<file path="config.mk">
export PLATFORM = asap7
export DESIGN_NAME = sop_pipe
export DESIGN_NICKNAME = d
export VERILOG_FILES = /design/src/rtl/sop_pipe_pkg.sv /design/src/rtl/sop_pipe_delay_line.sv /design/src/rtl/sop_pipe.sv
export SDC_FILE = /design/constraint.sdc
export NUM_CORES = 1
export LEC_CHECK = 0
export BUFFER_PORTS_ARGS = -buffer_cell BUFx4_ASAP7_75t_R
export CAP_MARGIN = 20
export CORE_ASPECT_RATIO = 1.2
export CORE_MARGIN = 1
export CORE_UTILIZATION = 35
export CORNER = WC
export CTS_CLUSTER_SIZE = 28
export DETAILED_ROUTE_END_ITERATION = 12
export MAX_ROUTING_LAYER = M5
export SYNTH_ARGS = -nofsm -noshare
export SYNTH_HDL_FRONTEND = slang
export SYNTH_SLANG_ARGS = --single-unit
</file>
<file path="constraint.sdc">
# times in ps, capacitances in fF
create_clock -name clk -period 510 [get_ports clk]
set_input_delay 0 -clock clk [delete_from_list [all_inputs] [get_ports clk]]
set_output_delay 0 -clock clk [all_outputs]
set_load 0.5 [all_outputs]
</file>
<file path="src/rtl/sop_pipe_pkg.sv">
// Shared constants and latency helpers for the registered SOP pipeline.
// Pure elaboration-time content: no logic, no latency, no flow control.
package sop_pipe_pkg;

  localparam int MAX_LAT = 15;

  function automatic int lmax(input int n, input int a);
    return (n > a) ? n : a;
  endfunction

  function automatic int total_lat(input int n, input int a, input int o);
    return lmax(n, a) + o;
  endfunction

endpackage

</file>
<file path="src/rtl/sop_pipe_delay_line.sv">
// D-stage W-bit shift register; latency D cycles, async active-high reset to 0.
// Shifts every cycle unconditionally: no stall, no backpressure.
module delay_line #(
  parameter int W = 1,
  parameter int D = 1
) (
  input  logic         i_clk,
  input  logic         i_rst,
  input  logic [W-1:0] i_dat,
  output logic [W-1:0] o_dat
);

  logic [W-1:0] r_stage [D];

  always_ff @(posedge i_clk or posedge i_rst) begin
    if (i_rst) begin
      for (int i = 0; i < D; i++) r_stage[i] <= '0;
    end else begin
      r_stage[0] <= i_dat;
      for (int i = 1; i < D; i++) r_stage[i] <= r_stage[i-1];
    end
  end

  assign o_dat = r_stage[D-1];

endmodule

</file>
<file path="src/rtl/sop_pipe.sv">
// Per-bit x = ~a | (b & c) with per-gate cycle latencies; latency L = max(LAT_NOT,LAT_AND)+LAT_OR.
// Free-running pipe, no backpressure: in_valid is only a tag; toggle_cnt counts cycles where x changed.
module sop_pipe
  import sop_pipe_pkg::*;
#(
  parameter int WIDTH   = 4,
  parameter int LAT_NOT = 1,
  parameter int LAT_AND = 3,
  parameter int LAT_OR  = 1,
  parameter int ALIGN   = 1,
  parameter int CNT_W   = 8
) (
  input  logic             clk,
  input  logic             rst,
  input  logic             in_valid,
  input  logic [WIDTH-1:0] a,
  input  logic [WIDTH-1:0] b,
  input  logic [WIDTH-1:0] c,
  input  logic             clr_cnt,
  output logic [WIDTH-1:0] x,
  output logic             out_valid,
  output logic [CNT_W-1:0] toggle_cnt
);

  localparam int LMAX    = lmax(LAT_NOT, LAT_AND);
  localparam int L       = total_lat(LAT_NOT, LAT_AND, LAT_OR);
  localparam int PAD_NOT = (ALIGN != 0) ? LMAX - LAT_NOT : 0;
  localparam int PAD_AND = (ALIGN != 0) ? LMAX - LAT_AND : 0;
  localparam logic [CNT_W-1:0] CNT_MAX = '1;

  if (LAT_NOT < 1 || LAT_NOT > MAX_LAT || LAT_AND < 1 || LAT_AND > MAX_LAT ||
      LAT_OR < 1 || LAT_OR > MAX_LAT) begin : g_bad_lat
    $error("sop_pipe: every latency must lie in 1..%0d", MAX_LAT);
  end

  logic [WIDTH-1:0] w_not, w_and, w_t0_raw, w_t1_raw, w_t0, w_t1, w_or;
  logic             w_toggle;
  logic [WIDTH-1:0] r_prev_x;
  logic [CNT_W-1:0] r_cnt;

  // Inversion precedes the registers so the branch holds 0 (not ~0) out of reset.
  assign w_not = ~a;
  assign w_and = b & c;

  delay_line #(.W(WIDTH), .D(LAT_NOT)) u_not (
    .i_clk(clk), .i_rst(rst), .i_dat(w_not), .o_dat(w_t0_raw)
  );

  delay_line #(.W(WIDTH), .D(LAT_AND)) u_and (
    .i_clk(clk), .i_rst(rst), .i_dat(w_and), .o_dat(w_t1_raw)
  );

  if (PAD_NOT > 0) begin : g_pad_not
    delay_line #(.W(WIDTH), .D(PAD_NOT)) u_pad_not (
      .i_clk(clk), .i_rst(rst), .i_dat(w_t0_raw), .o_dat(w_t0)
    );
  end else begin : g_nopad_not
    assign w_t0 = w_t0_raw;
  end

  if (PAD_AND > 0) begin : g_pad_and
    delay_line #(.W(WIDTH), .D(PAD_AND)) u_pad_and (
      .i_clk(clk), .i_rst(rst), .i_dat(w_t1_raw), .o_dat(w_t1)
    );
  end else begin : g_nopad_and
    assign w_t1 = w_t1_raw;
  end

  assign w_or = w_t0 | w_t1;

  delay_line #(.W(WIDTH), .D(LAT_OR)) u_or (
    .i_clk(clk), .i_rst(rst), .i_dat(w_or), .o_dat(x)
  );

  delay_line #(.W(1), .D(L)) u_vld (
    .i_clk(clk), .i_rst(rst), .i_dat(in_valid), .o_dat(out_valid)
  );

  assign w_toggle = (x != r_prev_x);

  // Clear wins over increment; the count sticks at all-ones rather than wrapping.
  always_ff @(posedge clk or posedge rst) begin
    if (rst) begin
      r_prev_x <= '0;
      r_cnt    <= '0;
    end else begin
      r_prev_x <= x;
      if (clr_cnt) begin
        r_cnt <= '0;
      end else if (w_toggle && (r_cnt != CNT_MAX)) begin
        r_cnt <= r_cnt + CNT_W'(1);
      end
    end
  end

  assign toggle_cnt = r_cnt;

endmodule

</file>
## After elaboration in Yosys (flattened, before gate mapping)

Cells that the tools add are included.

- Bitwise gates (word level): 3
- Add/subtract/negate cells: 1
- Multiplexer cells: 2
- Reduce and logical (&&, ||, !) cells: 2
- Equality and inequality tests: 2

Operators with widths:

| operator | count |
|---|---|
| 2-to-1 mux 8 bit | 2 |
| adder 8 x 1 -> 8 bit, second input constant | 1 |
| inequality test 8 bit, second input constant | 1 |
| bitwise AND 4 bit | 1 |
| inequality test 4 bit | 1 |
| NOT 4 bit | 1 |
| bitwise OR 4 bit | 1 |
| nonzero test 2 bit | 1 |
| logical AND 1 bit | 1 |

- Input bits: 16
- Bits in registers: 44
- Output and inout bits: 13

## Longest topological paths before layout

Gate-level depths: netlist (run 1).

- Word-level depth: 4
- Mapped depth: 6

## Cells and area by module

Synthesis (run 1) repeated with hierarchy kept, for this count alone.

- Cell total of the unflattened synthesis: 154
- Area, all modules: 25.705 µm²

Modules (own cells, without submodules):

| module | times used | area an instance (µm²) | cells an instance |
|---|---|---|---|
| sop_pipe | 1 | 10.075 | 72 |
| delay_line (u_and) | 1 | 5.832 | 30 |
| delay_line (u_not ...) | 3 | 1.925 | 10 |
| delay_line (g_pad_not.u_pad_not) | 1 | 4.024 | 22 |

## Worst setup path before layout (run 1)

OpenSTA, ideal clock, no wires.

- Path kind: register to register
- Start: reg r_cnt[3] (netlist: toggle_cnt[3])
- End: reg r_cnt[6] (netlist: toggle_cnt[6])
- Library setup time: 32.5 ps
- Arrival: 349.0 ps
- Path buffers: 1
- Period minus slack after synthesis: 381.5 ps
- Setup slack: 128.5 ps
- Cell stages (with the launch flop): 6
- Cells stage by stage: DFFASRHQNx1 -> OR5x1 -> OR2x2 -> NAND3x1 -> OA211x2 -> BUFx6f

- Word-level cells in the longest chain between the ends: 3
- Elaborated cells between the ends (all ways): 6
- Those cells by class: add/sub (1); eq/ne (1); mux (2); reduce/logical (2)

RTL lines:

| item | RTL line | RTL |
|---|---|---|
| start: declaration | sop_pipe.sv:39 | `logic [CNT_W-1:0] r_cnt;` |
| start signal: assignment | sop_pipe.sv:91 | `r_cnt <= r_cnt + CNT_W'(1);` |
| adder 8 x 1 -> 8 bit or inequality test 8 bit (tied branches) | sop_pipe.sv:91, sop_pipe.sv:90 |  |
| 2-to-1 mux 8 bit or logical AND 1 bit (tied branches) | sop_pipe.sv:90 | `end else if (w_toggle && (r_cnt != CNT_MAX)) begin` |
| 2-to-1 mux 8 bit or nonzero test 2 bit (tied branches) | n/a |  |

Several ways; a longest one is shown, not always the timed one. The select of a mux whose other input is x is not followed.
A chain may end at the register's enable or synchronous reset.

## Worst setup path in the final report (run 1)

- Start: reg u_or.r_stage (netlist bit u_or.o_dat[0])
- End: reg r_cnt[2] (netlist: toggle_cnt[2])

- Word-level cells in the longest chain between the ends: 3

RTL lines:

| item | RTL line | RTL |
|---|---|---|
| start: declaration | sop_pipe_delay_line.sv:13 | `logic [W-1:0] r_stage [D];` |
| inequality test 4 bit | sop_pipe.sv:79 | `assign w_toggle = (x != r_prev_x);` |
| logical AND 1 bit | sop_pipe.sv:90 |  |
| nonzero test 2 bit (no source line) | n/a |  |

No other way between the ends.

==> results of run 1 <==
## cells by family (layout without fill, tap and decap cells)
logic type,Yosys count,count (layout),synth area share (%)
AOI/OAI and AO/OA,10,10,3.99
DFF,44,44,71.2
other,1,44,0.187
and+or+nand+nor,31,31,13.1
xor gates and xnor gates,4,4,2.74
buffers and inverters,41,120,8.72
## final timing paths
kind	from	endpoint	cells after the start
worst max-delay path	u_or.o_dat[0]$_DFF_PP0_	toggle_cnt[2]$_DFFE_PP0P_	4
worst min-delay path	clr_cnt	toggle_cnt[1]$_DFFE_PP0P_	5
worst max register to register	u_or.o_dat[0]$_DFF_PP0_	toggle_cnt[2]$_DFFE_PP0P_	4
worst min register to register	u_and.r_stage[4]$_DFF_PP0_	u_and.o_dat[0]$_DFF_PP0_	1
max in group asynchronous	rst	u_and.r_stage[4]$_DFF_PP0_	5
min in group asynchronous	rst	g_pad_not.u_pad_not.r_stage[7]$_DFF_PP0_	4
## per-layer routing
metal / vias up / wire length, um / global-route usage [%]
M7: - / 0 / -
M6: 0 / 0 / -
M2: 778 / 116 / 8.29
M4: 14 / 28 / 2.44
M5: 0 / 10 / 1.73
M3: 60 / 172 / 9.39
M1: 580 / - / -
## Yosys cell counts (2+ instances only)
| cell | number |
|---|---|
| DFFASRHQNx1 | 44 |
| INVx1 | 38 |
| NAND2x1 | 6 |
| AO21x1 | 8 |
| AND3x1 | 4 |
| BUFx6f | 2 |
| XOR2x2 | 4 |
| NOR2x1 | 4 |
| AND2x2 | 5 |
| AND3x2 | 2 |
| NAND3x1 | 2 |
## critical path, cell delays in order (launching register included)
cell and delay (ps):
DFFASRHQNx1 109, XOR2x2 48, OR4x1 108, NAND3x1 54, AND3x2 50
## final cells by class
cell class                      instances  area [sq um]  area share, %
Clock buffer                            6         0.539           1.60
Clock inverter                          2         0.175          0.519
Inverter                               38          1.68           4.97
Multi-Input combinational cell         45          4.65           13.8
Sequential cell                        44          16.7           49.5
Tap cell                               64          1.87           5.53
Tie cell                               44          1.92           5.71
Timing Repair Buffer                   74          6.21           18.4
## power groups by stage
| stage | Clock [mW] | Combinational (mW) | Sequential (mW) |
|---|---|---|---|
| after floorplan | 0 | 0.0101 | 0.0668 |
| after global placement | 0 | 0.0143 | 0.0673 |
| after detailed placement | 0 | 0.0145 | 0.0673 |
| after CTS | 0.0415 | 0.0189 | 0.0655 |
| after global routing | 0.0434 | 0.0203 | 0.0658 |
| final | 0.0405 | 0.0190 | 0.0655 |
## registers in the layout, summed over array words and instances, names as in the netlist
| name | cells |
|---|---|
| g_pad_not.u_pad_not.o_dat | 4 |
| g_pad_not.u_pad_not.r_stage | 4 |
| r_prev_x | 4 |
| toggle_cnt | 8 |
| u_and.o_dat | 4 |
| u_and.r_stage | 8 |
| u_not.o_dat | 4 |
| u_or.o_dat | 4 |
| u_vld.o_dat | 1 |
| u_vld.r_stage | 3 |
## placed cells by master (no fill, tap or decap), types with 2 or more instances in the layout
cell type    Yosys  final
BUFx2            0     51
DFFASRHQNx1     44     44
TIEHIx1          1     44
INVx1           38     37
BUFx4            0     28
AO21x1           8      8
NAND2x1          6      6
AND2x2           5      5
XOR2x2           4      4
NOR2x1           4      4
AND3x1           4      4
NAND3x1          2      2
AND3x2           2      2
INVx4            0      2
==> metrics.txt, run 1 <==
WP data required around 570 ps; via-per-instance ratio approximately 4.5; CTS hold repair buffers 45; Yosys Warn Count 1; sequential share of the synthesized area a little under three quarters; share of cells above drive strength 1 38.7%; clock latency on the worst-skew pair 82 ps; Die H 11.0 um; P_sw 0.0363 mW; total setup buffers inserted after CTS 0; Setup crit end kind flip-flop; Slew @ Worst Pin between 200 and 250 ps; filler instances about 330; Ports 29; pre-CTS setup slack between 100 and 150 ps; Mean Syn Cell Area about 0.18 sq um; gr usage total 5.83%; Internal about 0.09 mW; synthesized area 23.4 sq um; RD Place Congestion ~0.58; CTS tree done; relative slew slack 31.3%; Peak Freq 2520 MHz; pin count of the biggest net entering global routing 35; Cell Pwr Density around 3700 nW/um^2; largest area contributor in the synthesized netlist DFFASRHQNx1; RSZ-0062 raised after global routing no; number of max-slew violations in the final report 0; FP Rows 32; Clock power frac between 30% and 40%; Net Sw Frac 29.1%; cts bufs inserted 5; Core Util, Final a little over half; DR WL/cell roughly 1.0 um; Arrival @ worst endpoint roughly 450 ps; final setup fails 0; vias in the first global route 1474; DRT Pass-1 Iters 4; CP Launch Type flip-flop; Setup WS post-layout between 100 and 150 ps; clk buf depth 2; TNS Setup 0 ps; clock sinks 44; nets about 270; DR DRC count 0; Post-DP HPWL around 210 um; status complete, no violations; DP Cell Count about 260; Overflow after GRT 0; first-pass GRT wire length 581 um; LEAKAGE between 200 and 300 nW; top_reg_cell synth DFFASRHQNx1; Area growth syn-to-layout 44.0%; worst hold slack around 6.8 ps; H-tree levels 2; initial drt markers 9; Final min period just under 400 ps; die width ~9.5 um; count of non-filler cells in the finished layout about 320; combinational group share of total power 15.2%; Peak VDD IR 1.05 mV; total power roughly 0.12 mW; Starting Density between 30% and 40%; Detail Route Antenna Nets 0; max cap viols 0; Reg power frac between 50% and 60%; Hold Crit Class in -> reg; clk_skew 9.25 ps; share of the synthesized area in the top cell type between 70% and 80%; Setup Crit Path Kind reg -> reg; antenna cells 0; Worst-path clk slew between 60 and 70 ps; #FFs+latches synth 44; Post-Syn Instances roughly 130; Final Hold Fails 0; Port-buffer cells 28; dpl cell area between 20 and 30 sq um; critical-path maximum fanout 12; vias around 1400; Synth cell types 23; die area between 100 and 150 sq um; post-cts resize count 0; R2R setup slack around 110 ps; Synth area leaders DFFASRHQNx1, INVx1, AO21x1, XOR2x2, NAND2x1; Post-Route WL roughly 330 um; design area 33.7 sq um; final period utilization between 70% and 80%; Core Region roughly 64 sq um; Async S/R FF share, synth 100%; root buf cell BUFx2
Power figures use the tool's default switching activity.
==> run 2, diff against run 1 <==
==> constraint.sdc (replaced) <==
# times in ps, capacitances in fF
create_clock -name clk -period 350 [get_ports clk]
set_input_delay 0 -clock clk [delete_from_list [all_inputs] [get_ports clk]]
set_output_delay 0 -clock clk [all_outputs]
set_load 0.5 [all_outputs]
==> run 2 against run 1 <==
  * The flow now finishes with violations (negative setup slack)
  * First-iteration DRC count grew 110%
  * Die area unchanged
  * Setup slack worse by 130 ps
  * Sequential share of layout area decreased by 2.0 points
  * Utilization rose by 2.2 points
  * Critical path depth up 1
  * Critical endpoint is now toggle_cnt[0]$_DFFE_PP0P_
  * Highest routed layer unchanged
==> metrics.txt, run 2 (synthesis results as in run 1) <==
commonest non-fill, non-tap cells in the layout BUFx2, DFFASRHQNx1, TIEHIx1; TNS Setup -50.8 ps; clock sinks 44; crit path cell chain XOR2x2 > OR4x1 > BUFx6f > NAND3x2 > AND3x2; leading cell type in the layout, fill and taps excluded BUFx2; clk buf depth 2; Core Region 63.9 sq um; relative slew slack roughly 70%; max cap viols 0; Final Hold Fails 0; Core Util, Final 55.0%; Starting Density a little over a third; pin count of the biggest net entering global routing 30; Post-DP HPWL roughly 240 um; slowest CP cell DFFASRHQNx1; Final min period roughly 360 ps; CTS tree done; Port-buffer cells 28; die area roughly 100 sq um; count of non-filler cells in the finished layout about 330; H-tree levels 2; LEAKAGE around 320 nW; Arrival @ worst endpoint 421 ps; Peak VDD IR around 1.9 mV; share of cells above drive strength 1 a little over two fifths; vias ~1500; Slew @ Worst Pin between 90 and 100 ps; WP data required ~410 ps; dpl cell area around 31 sq um; final setup fails 7; RD Place Congestion about 0.57; final period utilization 104%; status finished, violations left; Cell Pwr Density 5170 nW/um^2; DP Cell Count between 200 and 300; initial drt markers 19; first-pass GRT wire length roughly 620 um; DR DRC count 0; CP Launch Type flip-flop; Detail Route Antenna Nets 0; number of max-slew violations in the final report 0; Area growth syn-to-layout 50.1%; DR WL/cell ~1.1 um; root buf cell BUFx2; clk_skew ~9.8 ps; biggest cell delay along the critical path around 110 ps; Overflow after GRT 0; Setup Crit Path Kind reg -> reg; gr usage total under 10%; vias in the first global route between 1500 and 2000; RR Startpoint u_or.o_dat[1]$_DFF_PP0_; pre-CTS setup slack -20.1 ps; die width around 9.5 um; Ports 29; cts bufs inserted 5; filler instances 353; Worst Setup SP u_or.o_dat[1]$_DFF_PP0_; Peak Freq 2750 MHz; hold path startpoint a[0]; via-per-instance ratio ~4.5; Post-Route WL 350 um; clock latency on the worst-skew pair between 80 and 90 ps; Die H 11.0 um; Top delay family on crit path simple AND/OR/NAND/NOR gates; Setup crit end kind flip-flop; design area 35.1 sq um; total power roughly 0.18 mW; worst path bufs/invs 1; FP Rows 32; Worst-path clk slew 67 ps; nets between 200 and 300; DRT Pass-1 Iters 3; antenna cells 0; RSZ-0062 raised after global routing yes; worst hold slack between 9 and 10 ps; Hold Crit Class in -> reg; failing checks negative setup slack; critical-path maximum fanout 3; Setup WS post-layout -13.2 ps
## run 2: final timing paths
kind,to,slack [ps],cells after the start
worst max-delay path,toggle_cnt[0]$_DFFE_PP0P_,-13,5
worst min-delay path,u_not.o_dat[0]$_DFF_PP0_,10,6
worst max register to register,toggle_cnt[0]$_DFFE_PP0P_,-13,5
worst min register to register,g_pad_not.u_pad_not.o_dat[1]$_DFF_PP0_,55,1
max in group asynchronous,g_pad_not.u_pad_not.r_stage[6]$_DFF_PP0_,289,5
min in group asynchronous,g_pad_not.u_pad_not.o_dat[2]$_DFF_PP0_,17,5
## run 2: what timing repair did
| action | in CTS | in global routing |
|---|---|---|
| gates resized for setup | 1 | 3 |
| endpoints found under the hold margin | 32 | 0 |
| hold buffers | 46 | 0 |
| pin swaps | 5 | 5 |
| endpoints found under the setup margin | 7 | 9 |
| setup buffers | 2 | 0 |
## run 2: tightest hold or removal path: cells and delay by family
family                 cells  cell delay (ps)
buffers and inverters      6              129
## run 2: final cells by class
class                      count  area, sq um  share of cell area (%)
sequential                    44         16.7                    47.5
timing repair buffer          89         7.49                    21.3
multi-input combinational     45         4.84                    13.8
tie                           44         1.92                    5.48
tap                           64         1.87                    5.31
inverter                      38         1.69                    4.81
clock buffer                   5        0.365                    1.04
clock inverter                 3        0.277                   0.788
## run 2: layer usage
layer / global-route usage [%] / wire [um] / vias to the layer above
M7: - / 0 / -
M1: - / - / 609
M2: 8.37 / 116 / 807
M4: 2.40 / 26 / 15
M5: 1.81 / 13 / 0
M6: - / 0 / 0
M3: 10.5 / 193 / 52
## run 2: report_power, final
group / switching [mW] / total [mW] / internal, mW
combinational: 0.0135 / 0.0316 / 0.0179
clock: 0.0396 / 0.0553 / 0.0157
sequential: 0.00293 / 0.0948 / 0.0918
==> run 3, diff against run 2 <==
--- a/config.mk
+++ b/config.mk
@@ -11,6 +11,7 @@
 export CORE_MARGIN = 1
 export CORE_UTILIZATION = 35
 export CORNER = WC
+export CTS_BUF_LIST = BUFx8_ASAP7_75t_R BUFx16f_ASAP7_75t_R
 export CTS_CLUSTER_SIZE = 28
 export DETAILED_ROUTE_END_ITERATION = 12
 export MAX_ROUTING_LAYER = M5
==> run 3 against run 2 <==
  * The flow still finishes with violations (negative setup slack)
  * Clock power is 50% higher
  * Setup slack improved by 8.5 ps
  * Sequential share of layout area is 0.42 points higher
  * Power grew 15%
  * Utilization down 0.48 points
  * Clock skew fell by 6.1 ps
  * Cell count down 3.3%
  * Global-route usage down 0.10 points
  * Die area did not move
  * Flip-flop and latch count is the same
  * Critical path type unchanged
  * Largest cell class unchanged
==> metrics.txt, run 3 (synthesis results as in run 1) <==
status finished, violations left; failing checks negative setup slack; combinational group share of total power 14.3%; Core Util, Final ~54%; Post-Route WL roughly 350 um; Final Hold Fails 0; share of cells above drive strength 1 between 40 and 50%; DP Cell Count ~280; Setup crit end kind flip-flop; pre-CTS setup slack -20.1 ps; Overflow after GRT 0; vias about 1400; RR Startpoint u_or.o_dat[2]$_DFF_PP0_; nets 272; CP Launch Type flip-flop; initial drt markers 8; Setup Crit Path Kind reg -> reg; first-pass GRT wire length a little over 600 um; clock sinks 44; H-tree levels 2; clk buf depth 2; via-per-instance ratio 4.51; Post-DP HPWL approximately 240 um; Worst Setup SP u_or.o_dat[2]$_DFF_PP0_; Detail Route Antenna Nets 0; leading cell type in the layout, fill and taps excluded BUFx2; LEAKAGE ~330 nW; clk_skew 3.67 ps; P_sw ~0.057 mW; clock latency on the worst-skew pair between 60 and 70 ps; biggest cell delay along the critical path 97 ps; Arrival @ worst endpoint approximately 400 ps; WP data required 394 ps; DRT Pass-1 Iters 3; Top delay family on crit path simple AND/OR/NAND/NOR gates; root buf cell BUFx8; Area growth syn-to-layout 48.8%; FP Rows 32; worst path bufs/invs 1; commonest non-fill, non-tap cells in the layout BUFx2, DFFASRHQNx1, TIEHIx1; CTS tree done; Slew @ Worst Pin 108 ps; total power 0.209 mW; R2R setup slack -5 ps; filler instances 354; Core Region ~64 sq um; final period utilization 101%; Hold Crit Class in -> reg; die area just over 100 sq um; Starting Density 36.6%; relative slew slack 66.2%; DR WL/cell 1.07 um; area occupied by multi-input gates between 4 and 5 sq um; Worst-path clk slew roughly 26 ps; Peak VDD IR about 1.7 mV; crit path cell chain XOR2x2 > OR4x1 > BUFx6f > NAND3x2 > AND3x2; Net Sw Frac around 27%; hold path startpoint clr_cnt; RD Place Congestion 0.569; DR DRC count 0; die width 9.47 um; Reg power frac a little under half; Cell Pwr Density 5990 nW/um^2; final setup fails 2; Ports 29; critical-path maximum fanout 3; pin count of the biggest net entering global routing 30; FF+latch area around 17 sq um; gr usage total 6.10%; Die H approximately 11 um; vias in the first global route between 1500 and 2000; RSZ-0062 raised after global routing yes; count of non-filler cells in the finished layout approximately 320; number of max-slew violations in the final report 0; Final min period between 300 and 400 ps; Internal approximately 0.15 mW; Setup WS post-layout -4.74 ps; Clock power frac between 30% and 40%; max cap viols 0; cts bufs inserted 5; antenna cells 0; Peak Freq around 2800 MHz; Port-buffer cells 28; slowest CP cell DFFASRHQNx1
## run 3: changes by cell type in the layout (fill, tap and decap cells not counted)
cell   previous run  this run
BUFx2            63        47
INVx1            36        37
BUFx8             0         5
INVx2             2         1
## run 3: path summary, 6_finish.rpt
path                                                               end  cells after the start
worst max-delay path                         toggle_cnt[0]$_DFFE_PP0P_                      5
worst min-delay path                         toggle_cnt[1]$_DFFE_PP0P_                      4
worst max register to register               toggle_cnt[0]$_DFFE_PP0P_                      5
worst min register to register  g_pad_not.u_pad_not.o_dat[1]$_DFF_PP0_                      1
max in group asynchronous                        r_prev_x[1]$_DFF_PP0_                      5
min in group asynchronous                     u_not.o_dat[2]$_DFF_PP0_                      4
## run 3: stage by stage
step           hold slack (ps)  TNS [ps]  cell area [sq um]
6_report                  4.51     -9.42               34.8
3_5_place_dp              18.6     -74.3               30.7
3_3_place_gp              18.6     -59.5               30.7
2_1_floorplan            -18.9     -25.4               25.3
4_1_cts                   4.31     -21.4               34.7
5_1_grt                   5.86     -61.9               34.8
## run 3: power by group through the flow
stage / Clock (mW) / Sequential [mW] / Combinational (mW)
after global routing: 0.0881 / 0.0958 / 0.0319
after detailed placement: 0 / 0.0976 / 0.0234
final: 0.0832 / 0.0956 / 0.0299
after CTS: 0.0847 / 0.0956 / 0.0296
after floorplan: 0 / 0.0972 / 0.0147
after global placement: 0 / 0.0975 / 0.0231
## run 3: worst min-delay path, stage by stage
cell and delay [ps]:
BUFx2 19, BUFx4 33, NOR2x1 14, AO21x1 31
## run 3: layout make-up
cell class / instances / share of cell area [%]
Clock buffer: 5 / 2.51
Tap cell: 64 / 5.36
Inverter: 38 / 4.81
Clock inverter: 3 / 0.795
Sequential cell: 44 / 47.9
Timing Repair Buffer: 78 / 19.2
Multi-Input combinational cell: 45 / 13.9
Tie cell: 44 / 5.53
## run 3: routing by layer
layer / GRT usage [%] / vias to the layer above / routed length, um
M4: 2.36 / 15 / 26
M7: - / - / 0
M2: 7.89 / 789 / 107
M1: - / 587 / -
M5: 1.89 / 0 / 11
M3: 10.5 / 57 / 200
M6: - / 0 / 0
## run 3: what timing repair did
| item | CTS | global route |
|---|---|---|
| pin swaps | 4 | 4 |
| hold endpoints to repair | 31 | 0 |
| endpoints found under the setup margin | 5 | 6 |
| resized for setup | 1 | 2 |
| setup buffers | 2 | 0 |
| hold buffers | 35 | 0 |
